$ cat src/rtl/bcd_time_pkg.sv
// Shared types, limits and the load-validation helper for the BCD time keeper.
package bcd_time_pkg;

  typedef enum logic [1:0] {
    IDLE  = 2'd0,
    RUN   = 2'd1,
    PAUSE = 2'd2
  } state_t;

  localparam logic [7:0] SS_MAX = 8'h59;
  localparam logic [7:0] MM_MAX = 8'h59;
  localparam logic [7:0] HH_MAX = 8'h23;

  // Ordering of valid BCD pairs matches their numeric order, so a plain compare bounds tens and ones together.
  function automatic logic bcd_pair_valid(input logic [7:0] pair, input logic [7:0] max);
    return (pair[3:0] <= 4'd9) && (pair[7:4] <= 4'd9) && (pair <= max);
  endfunction

endpackage

$ cat src/rtl/bcd_pair_counter.sv
// Two-digit BCD counter wrapping at MAX; carry is combinational so a chain advances in one edge.
module bcd_pair_counter #(
  parameter logic [7:0] MAX = 8'h59
) (
  input  logic       clk,
  input  logic       reset,
  input  logic       clear,
  input  logic       load,
  input  logic [7:0] load_val,
  input  logic       inc,
  output logic [7:0] value,
  output logic       carry
);

  logic at_max;

  assign at_max = (value == MAX);
  assign carry  = inc && at_max;

  always_ff @(posedge clk) begin
    if (reset || clear) begin
      value <= 8'h00;
    end else if (load) begin
      value <= load_val;
    end else if (inc) begin
      if (at_max) begin
        value <= 8'h00;
      end else if (value[3:0] == 4'd9) begin
        value <= {value[7:4] + 4'd1, 4'd0};
      end else begin
        value <= value + 8'd1;
      end
    end
  end

endmodule

$ cat src/rtl/bcd_time_keeper.sv
// 24-hour HH:MM:SS keeper in packed BCD, advanced by prescaler ticks, with run/pause/clear and checked load.
//
// state | meaning
// IDLE  | cleared or after reset; ticks ignored
// RUN   | ticks counted into sub-second counter and time
// PAUSE | time and sub-second count held; load accepted
module bcd_time_keeper
  import bcd_time_pkg::*;
#(
  parameter int TICKS_PER_SEC = 2
) (
  input  logic        clk,
  input  logic        reset,
  input  logic        tick,
  input  logic        start,
  input  logic        stop,
  input  logic        clear,
  input  logic        set_en,
  input  logic [23:0] set_time,
  output logic [23:0] time_bcd,
  output logic        running,
  output logic        sec_pulse,
  output logic        day_wrap,
  output logic        set_err
);

  localparam int SUB_W = (TICKS_PER_SEC > 1) ? $clog2(TICKS_PER_SEC) : 1;
  localparam logic [SUB_W-1:0] SUB_LAST = SUB_W'(TICKS_PER_SEC - 1);

  state_t           state, state_next;
  logic [SUB_W-1:0] sub, sub_next;
  logic             set_ok;
  logic             do_clear, do_load, do_err, adv;
  logic             ss_carry, mm_carry, hh_carry;

  assign set_ok = bcd_pair_valid(set_time[23:16], HH_MAX) &&
                  bcd_pair_valid(set_time[15:8],  MM_MAX) &&
                  bcd_pair_valid(set_time[7:0],   SS_MAX);

  // An invalid load in IDLE/PAUSE still consumes the cycle, so lower-priority commands wait.
  always_comb begin
    state_next = state;
    sub_next   = sub;
    do_clear   = 1'b0;
    do_load    = 1'b0;
    do_err     = 1'b0;
    adv        = 1'b0;
    if (clear) begin
      state_next = IDLE;
      sub_next   = '0;
      do_clear   = 1'b1;
    end else if (set_en && (state != RUN)) begin
      if (set_ok) begin
        do_load    = 1'b1;
        sub_next   = '0;
        state_next = PAUSE;
      end else begin
        do_err = 1'b1;
      end
    end else if (stop && (state == RUN)) begin
      state_next = PAUSE;
    end else if (start && (state != RUN)) begin
      state_next = RUN;
    end else if (tick && (state == RUN)) begin
      if (sub == SUB_LAST) begin
        sub_next = '0;
        adv      = 1'b1;
      end else begin
        sub_next = sub + SUB_W'(1);
      end
    end
  end

  always_ff @(posedge clk) begin
    if (reset) begin
      state     <= IDLE;
      sub       <= '0;
      running   <= 1'b0;
      sec_pulse <= 1'b0;
      day_wrap  <= 1'b0;
      set_err   <= 1'b0;
    end else begin
      state     <= state_next;
      sub       <= sub_next;
      running   <= (state_next == RUN);
      sec_pulse <= adv;
      day_wrap  <= hh_carry;
      set_err   <= do_err;
    end
  end

  bcd_pair_counter #(.MAX(SS_MAX)) u_ss (
    .clk      (clk),
    .reset    (reset),
    .clear    (do_clear),
    .load     (do_load),
    .load_val (set_time[7:0]),
    .inc      (adv),
    .value    (time_bcd[7:0]),
    .carry    (ss_carry)
  );

  bcd_pair_counter #(.MAX(MM_MAX)) u_mm (
    .clk      (clk),
    .reset    (reset),
    .clear    (do_clear),
    .load     (do_load),
    .load_val (set_time[15:8]),
    .inc      (ss_carry),
    .value    (time_bcd[15:8]),
    .carry    (mm_carry)
  );

  bcd_pair_counter #(.MAX(HH_MAX)) u_hh (
    .clk      (clk),
    .reset    (reset),
    .clear    (do_clear),
    .load     (do_load),
    .load_val (set_time[23:16]),
    .inc      (mm_carry),
    .value    (time_bcd[23:16]),
    .carry    (hh_carry)
  );

endmodule

$ cat config.mk
export PLATFORM = asap7
export DESIGN_NAME = bcd_time_keeper
export DESIGN_NICKNAME = d
export VERILOG_FILES = /design/src/rtl/bcd_time_pkg.sv /design/src/rtl/bcd_pair_counter.sv /design/src/rtl/bcd_time_keeper.sv
export SDC_FILE = /design/constraint.sdc
export NUM_CORES = 1
export LEC_CHECK = 0
export BUFFER_PORTS_ARGS = -buffer_cell BUFx2_ASAP7_75t_R
export CORE_MARGIN = 2
export CORE_UTILIZATION = 40
export CORNER = BC
export CTS_CLUSTER_DIAMETER = 5
export DETAILED_ROUTE_END_ITERATION = 10
export PLACE_DENSITY = 0.74
export SLEW_MARGIN = 10
export SYNTH_ARGS = -nofsm -noshare
export SYNTH_HDL_FRONTEND = slang
export SYNTH_HIERARCHICAL = 1
export SYNTH_MINIMUM_KEEP_SIZE = 0
export SYNTH_SLANG_ARGS = --single-unit
$ cat constraint.sdc
# times in ps, capacitances in fF
create_clock -name clk -period 300 [get_ports clk]
set_input_delay 45 -clock clk [delete_from_list [all_inputs] [get_ports clk]]
set_output_delay 45 -clock clk [all_outputs]
set_load 2 [all_outputs]
==> results.json, run 1 <==
{
  "drc": 0,
  "yosysWarnings": 35,
  "port-buffer-count": 58,
  "hold_viol": 0,
  "nets": 343,
  "ys_types": 32,
  "grt_max_degree": 14,
  "drt_first_pass_iters": 3,
  "vias": 2450,
  "fin_util_pct": 50.5,
  "fin_hold_ws_ps": 18.9,
  "slew_headroom_pct": 80.5,
  "start_util_pct": 42.1,
  "cts_resized": 0,
  "cp-start-kind": "flop",
  "arrival_ps": 307,
  "hp-class": "in -> reg",
  "clk_pin_slew_worst_paths_ps": 20,
  "cts.sinks": 31,
  "grt_pass1_vias": 2433,
  "reg2reg_slack_ps": 30,
  "fp-row-count": 31,
  "h-tree-depth": 2,
  "postSynthAreaPerCell_um2": 0.121,
  "clockBufferDepth": 2,
  "slew_viol_final": 0,
  "period_minus_slack_ps": 270,
  "syn-num-nets": 282,
  "placed_cells": 367,
  "core-area_um2": 72.3,
  "mostFrequentLayoutCells": "BUFx2, INVx1, DFFHQNx1",
  "die_width_um": 12.7,
  "diodes": 0,
  "routed_via_density": 6.57,
  "crit_path_end": "u_hh/value[6]",
  "drt-m2-wl_um": 263,
  "insertion_delay_ps": 36,
  "stdcell_area_um2": 36.5,
  "synth_seq_cells": 31,
  "first_iter_violations": 56,
  "wl_m3_um": 320,
  "post-place-ws_ps": 13.5,
  "synth_seq_area_share_pct": 29.7,
  "period_share_pct": 90.2,
  "worst_slack_ps": 29.5,
  "status": "completed",
  "p_total_mw": 0.260,
  "wl_m4_um": 79,
  "grt.total_usage_pct": 5.26,
  "gp_congestion": 0.555,
  "final_antenna_net_count": 0,
  "tightest_slew_ps": 62.5,
  "async_flop_share_pct": 0,
  "dp_hpwl_um": 588,
  "end_kind": "flop",
  "syn-cell-area_um2": 30.5,
  "tritoncts": "built",
  "drive_gt1_share_pct": 43.7,
  "critPathKind": "reg -> reg",
  "synth_cells": 251,
  "wl_per_cell_um": 1.88,
  "r2r-start": "state[0]",
  "synth_ff_type": "DFFHQNx1",
  "cap_viol_max_count": 0,
  "reg2reg_depth": 10,
  "p_leak_nw": 24.2,
  "worst_ep_required_time_ps": 337,
  "cp_max_fo": 8,
  "grt_pass1_wl_mm": 1.14,
  "startpoint": "state[0]",
  "die_y_um": 12.7,
  "cts_root_buffer": "BUFx2",
  "cts_buffers": 5,
  "max_freq_ghz": 3.70,
  "r2r-end": "u_hh/value[6]",
  "place_area_um2": 36.1,
  "instances_no_fill": 373,
  "die_area_um2": 162,
  "syn_to_final_growth_pct": 19.9,
  "cts_setup_buffers": 0,
  "grt.overflow.total": 0,
  "setup_viol": 0,
  "fin_setup_tns_ps": 0,
  "layout_commonest_cell": "BUFx2",
  "rsz0062_at_grt": "no",
  "max-vdd-ir-drop_uv": 1870,
  "fin_skew_ps": 2.73,
  "power_density_nw_per_um2": 7130,
  "io_pins": 59,
  "hold_buffers": 0,
  "wl_um": 702
}
sequential cells by signal (all words and copies together), names as in the netlist:
register / cells
u_hh/value: 8
sec_pulse: 1
running: 1
day_wrap: 1
state: 2
u_ss/value: 8
u_mm/value: 8
sub: 1
set_err: 1
cell families (layout without fill, tap and decap cells):
family | after synthesis | in the layout | share of synthesized area [%]
flip-flops | 31 | 31 | 29.7
AO/OA/AOI/OAI | 58 | 58 | 22.3
AND/OR/NAND/NOR | 92 | 92 | 29.4
XOR/XNOR | 16 | 16 | 8.62
buffers and inverters | 54 | 114 | 10.1
where the power goes:
| group | switching [mW] | total, mW | leakage [nW] | internal, mW |
|---|---|---|---|---|
| Combinational | 0.0138 | 0.0280 | 18.8 | 0.0142 |
| Clock | 0.0494 | 0.0762 | 0.261 | 0.0268 |
| Sequential | 0.000463 | 0.156 | 5.11 | 0.156 |
| Total | 0.0637 | 0.260 | 24.2 | 0.197 |
synth_stat cells, drive strengths merged (3+ instances only):
library cell / instances / area, um^2
AO32: 5 / 0.583
NAND2: 8 / 0.700
AO21: 16 / 1.40
NOR2: 11 / 0.962
BUF: 11 / 1.18
DFFHQN: 31 / 9.04
OA211: 11 / 1.28
XOR2: 3 / 0.481
OR5: 6 / 0.700
NOR3: 4 / 0.642
AO22: 3 / 0.394
XNOR2: 13 / 2.14
OAI21: 3 / 0.350
INV: 43 / 1.88
AND2: 15 / 1.31
AND3: 8 / 0.700
AND4: 9 / 0.977
OR4: 15 / 1.53
OA21: 10 / 1.02
OR3: 8 / 0.700
OR2: 7 / 0.612
worst min path at each step:
stage                  startpoint            end  slack (ps)  cells past startpoint
detailed placement  u_hh/value[6]  u_hh/value[6]          49                      2
global placement    u_hh/value[6]  u_hh/value[6]          48                      2
finish                     set_en        set_err          19                      2
global route               set_en        set_err          17                      2
floorplan                   reset       state[1]          40                      1
CTS                        set_en        set_err          18                      2
layer usage:
layer | global-route usage [%] | share of wire [%] | up-vias
M6 | 0 | 0 | 0
M7 | 0 | 0 | -
M4 | 2.48 | 11 | 37
M1 | - | - | 996
M3 | 10.4 | 46 | 157
M2 | 10.7 | 37 | 1260
M5 | 2.04 | 5.6 | 0
cell type report:
class,count,area [um^2]
clock buffer,6,0.437
fill,399,35.8
inverter,43,1.92
multi-input combinational,166,18.4
sequential,31,9.04
tap,62,1.81
timing repair buffer,65,4.96
worst max-delay path, cell delays in order, from the launching register on:
cell and delay [ps]:
DFFHQNx1 42, INVx2 13, NAND2x1 9, OR5x1 39
INVx1 12, AND4x2 28, AND4x2 39, INVx3 15
OR4x1 34, AND2x2 18, AO32x1 21
No activity file was read; power rests on OpenSTA's default activity.
==> run 2, diff against run 1 <==
CORE_UTILIZATION = 49   (was 40)
CTS_CLUSTER_DIAMETER = default   (was 5)
PLACE_DENSITY = 0.86   (was 0.74)
==> results.json, run 2 (synthesis gave the netlist of run 1 again) <==
{
  "use_m3_pct": 11.5,
  "max_freq_ghz": 3.71,
  "worst_slack_ps": 30.4,
  "max-vdd-ir-drop_uv": 2570,
  "arrival_ps": 308,
  "grt_max_degree": 15,
  "tightest_slew_ps": 62.7,
  "crit_chain": "INVx2 > NAND2x1 > OR5x1 > INVx1 > AND4x2 > AND4x2 > INVx3 > OR4x1 > AND2x2 > AO32x1",
  "cp_max_fo": 8,
  "cts_resized": 0,
  "dp_hpwl_um": 580,
  "grt.overflow.total": 0,
  "core-area_um2": 59.2,
  "cp-start-kind": "flop",
  "drive_gt1_share_pct": 43.9,
  "end_kind": "flop",
  "rsz0062_at_grt": "no",
  "grt_pass1_vias": 2370,
  "cts_setup_buffers": 0,
  "regArea_um2": 9.04,
  "gp_congestion": 0.558,
  "cts_buffers": 5,
  "h-tree-depth": 2,
  "diodes": 0,
  "cts.sinks": 31,
  "drc": 0,
  "setup_viol": 0,
  "worst_ep_required_time_ps": 338,
  "grt.total_usage_pct": 6.17,
  "p_leak_nw": 24.2,
  "top_usage_layer": "M2",
  "reg_top3": "u_hh/value (8), u_mm/value (8), u_ss/value (8)",
  "cts_root_buffer": "BUFx2",
  "mostFrequentLayoutCells": "BUFx2, INVx1, DFFHQNx1",
  "wl_um": 693,
  "tritoncts": "built",
  "path_common_cell": "AND4x2",
  "first_iter_violations": 72,
  "p_total_mw": 0.289,
  "port-buffer-count": 58,
  "clk_pin_slew_worst_paths_ps": 21,
  "grt_pass1_wl_mm": 1.12,
  "start_util_pct": 51.5,
  "die_width_um": 11.9,
  "post-place-ws_ps": 23.7,
  "fp-row-count": 28,
  "n_fill_cell": 293,
  "io_pins": 59,
  "reg2reg_depth": 10,
  "die_area_um2": 141,
  "insertion_delay_ps": 37,
  "hp-class": "in -> reg",
  "critPathKind": "reg -> reg",
  "final_antenna_net_count": 0,
  "vias": 2500,
  "slew_headroom_pct": 80.4,
  "status": "completed",
  "fin_skew_ps": 2.71,
  "multi_input_area_um2": 18.4,
  "routed_via_density": 6.79,
  "wl_per_cell_um": 1.88,
  "hold_viol": 0,
  "fin_setup_tns_ps": 0,
  "hold_buffers": 0,
  "syn_to_final_growth_pct": 19.9,
  "slowest_delay_ps": 43,
  "nets": 343,
  "power_density_nw_per_um2": 7910,
  "clockBufferDepth": 2,
  "whs_path_depth": 2,
  "die_y_um": 11.9,
  "layout_commonest_cell": "BUFx2",
  "use_m4_pct": 3.07,
  "slew_viol_final": 0,
  "period_minus_slack_ps": 270,
  "cap_viol_max_count": 0,
  "crit_path_top_delay_cell": "DFFHQNx1",
  "period_share_pct": 89.9,
  "drt_first_pass_iters": 4,
  "grt_use_m2_pct": 13.2
}
run 2: cell types whose count changed in the layout (fill, tap and decap cells not counted):
cell and change:
BUFx4f +1, BUFx6f -2, BUFx3 +2, BUFx2 -1
BUFx12 +1
run 2: worst paths after layout:
path / startpoint / endpoint / slack [ps]
worst max-delay path: state[0] / u_hh/value[6] / 30
worst min-delay path: set_en / set_err / 17
worst max register to register: state[0] / u_hh/value[6] / 30
worst min register to register: u_hh/value[6] / u_hh/value[6] / 50
run 2: per-stage QoR:
step | utilization, % | std cells | hold slack [ps] | area [um^2]
2_1_floorplan | - | 251 | 40.3 | 30.5
3_3_place_gp | 60.5 | 361 | 48.4 | 35.8
3_5_place_dp | 60.5 | 361 | 49.3 | 35.8
4_1_cts | 61.7 | 368 | 16.1 | 36.5
5_1_grt | 61.7 | 368 | 14.7 | 36.5
6_report | 61.7 | 368 | 16.6 | 36.5
run 2: metal layers:
metal	wire length (um)	part of all wire [%]
M6	0	0
M4	91	13
M7	0	0
M3	309	45
M5	40	5.8
M2	250	36
run 2: critical path: cells and delay by family, from the launching register on:
family	cells	cell delay (ps)
AO/OA/AOI/OAI	1	21
flip-flops	1	43
AND/OR/NAND/NOR	6	164
buffers and inverters	3	40
run 2: cell type report:
class,count,share of cell area (%)
multi-input combinational,166,50.3
sequential,31,24.8
timing repair buffer,65,13.3
inverter,43,5.27
tap,56,4.47
clock buffer,7,1.96
run 2: report_power, final:
group | total, mW | switching, mW | internal [mW]
Clock | 0.105 | 0.0522 | 0.0528
Sequential | 0.156 | 0.000465 | 0.155
Combinational | 0.0279 | 0.0137 | 0.0142
==> run 3, diff against run 2 <==
PLACE_DENSITY = 0.78   (was 0.86)
==> results.json, run 3 (synthesis gave the netlist of run 1 again) <==
{
  "max-vdd-ir-drop_uv": 2870,
  "io_pins": 59,
  "final_antenna_net_count": 0,
  "dp_hpwl_um": 576,
  "fin_hold_ws_ps": 18.9,
  "die_width_um": 11.9,
  "grt_pass1_vias": 2348,
  "status": "completed",
  "period_share_pct": 90.4,
  "tightest_slew_ps": 65.5,
  "max_freq_ghz": 3.69,
  "wl_per_cell_um": 1.88,
  "cts_setup_buffers": 0,
  "cts_root_buffer": "BUFx2",
  "reg2reg_depth": 9,
  "critPathTopFamily": "simple AND/OR/NAND/NOR gates",
  "period_minus_slack_ps": 271,
  "insertion_delay_ps": 37,
  "cts_resized": 0,
  "vias": 2455,
  "grt.total_usage_pct": 6.01,
  "n_fill_cell": 345,
  "slowest_delay_ps": 53,
  "clockBufferDepth": 2,
  "reg2reg_slack_ps": 29,
  "arrival_ps": 309,
  "p_total_mw": 0.289,
  "stdcell_area_um2": 36.5,
  "worst_ep_required_time_ps": 338,
  "grt_max_degree": 12,
  "wl_um": 695,
  "diodes": 0,
  "grt_pass1_wl_mm": 1.10,
  "setup_viol": 0,
  "slew_headroom_pct": 79.5,
  "port-buffer-count": 58,
  "mostFrequentLayoutCells": "BUFx2, INVx1, DFFHQNx1",
  "r2r-start": "state[1]",
  "tritoncts": "built",
  "whs_path_depth": 2,
  "drc": 0,
  "h-tree-depth": 2,
  "end_kind": "flop",
  "nets": 343,
  "die_area_um2": 141,
  "hold_viol": 0,
  "gp_congestion": 0.584,
  "routed_via_density": 6.65,
  "fp-row-count": 28,
  "r2r-end": "u_hh/value[6]",
  "die_y_um": 11.9,
  "layout_commonest_cell": "BUFx2",
  "fin_skew_ps": 2.88,
  "cp_max_fo": 8,
  "drive_gt1_share_pct": 44.1,
  "syn_to_final_growth_pct": 20.0,
  "post-place-ws_ps": 6.91,
  "grt.overflow.total": 0,
  "hold_end": "set_err",
  "clk_pin_slew_worst_paths_ps": 21,
  "crit_path_top_delay_cell": "DFFHQNx1",
  "hp-class": "in -> reg",
  "core-area_um2": 59.2,
  "cp-start-kind": "flop",
  "hold_buffers": 0,
  "cap_viol_max_count": 0,
  "worst_slack_ps": 28.7,
  "place_area_um2": 35.8,
  "fin_setup_tns_ps": 0,
  "slew_viol_final": 0,
  "critPathKind": "reg -> reg",
  "path_common_cell": "AND4x2",
  "crit_chain": "NAND2x1 > OR5x1 > INVx1 > AND4x2 > AND4x2 > INVx3 > OR4x1 > AND2x2 > AO32x1",
  "cts_buffers": 5,
  "reg_top3": "u_hh/value (8), u_mm/value (8), u_ss/value (8)",
  "start_util_pct": 51.5,
  "power_density_nw_per_um2": 7920,
  "drt_first_pass_iters": 4,
  "critical_path_buf_inv_count": 2,
  "p_leak_nw": 24.2,
  "first_iter_violations": 90,
  "cts.sinks": 31,
  "rsz0062_at_grt": "no",
  "hold_start": "set_en"
}
## run 3: changes by cell type in the layout (fill, tap and decap cells not counted), sizes merged
cell	previous run	this run
BUF	72	73
## run 3: final cells by class
class,count,area [um^2],share of cell area [%]
well taps,56,1.63,4.47
repair buffers,65,4.84,13.2
clock buffers,8,0.744,2.04
multi-input cells,166,18.4,50.2
flip-flops and latches,31,9.04,24.7
inverters,43,1.92,5.27
## run 3: worst max path at each step
| stage | start | endpoint | cells after the start |
|---|---|---|---|
| 6_report | state[1] | u_hh/value[6] | 9 |
| 2_1_floorplan | state[0] | u_hh/value[6] | 12 |
| 5_1_grt | state[0] | u_hh/value[4] | 10 |
| 4_1_cts | state[1] | u_hh/value[6] | 9 |
| 3_5_place_dp | set_time[5] | u_hh/value[6] | 9 |
| 3_3_place_gp | set_time[5] | u_hh/value[6] | 9 |
## run 3: per-layer routing
metal / GRT usage [%] / routed length [um] / vias up
M1: - / - / 997
M2: 12.7 / 252 / 1275
M3: 11.6 / 320 / 151
M4: 2.84 / 87 / 32
M5: 2.24 / 35 / 0
M6: 0 / 0 / 0
M7: 0 / 0 / -
## run 3: worst reg2reg max path, stage by stage, from the launching register on
cell and delay, ps:
DFFHQNx1 53, NAND2x1 12, OR5x1 40, INVx1 12, AND4x2 28, AND4x2 39
INVx3 15, OR4x1 35, AND2x2 18, AO32x1 21
## run 3: through the flow
| step | instances | util, % |
|---|---|---|
| 2_1_floorplan | 251 | - |
| 6_report | 369 | 61.7 |
| 3_5_place_dp | 361 | 60.5 |
| 4_1_cts | 369 | 61.7 |
| 5_1_grt | 369 | 61.7 |
| 3_3_place_gp | 361 | 60.5 |
## run 3: power by group
part | total, mW | internal [mW] | switching, mW
Sequential | 0.156 | 0.155 | 0.000457
Clock | 0.106 | 0.0532 | 0.0524
Combinational | 0.0279 | 0.0142 | 0.0136
Total | 0.289 | 0.223 | 0.0665
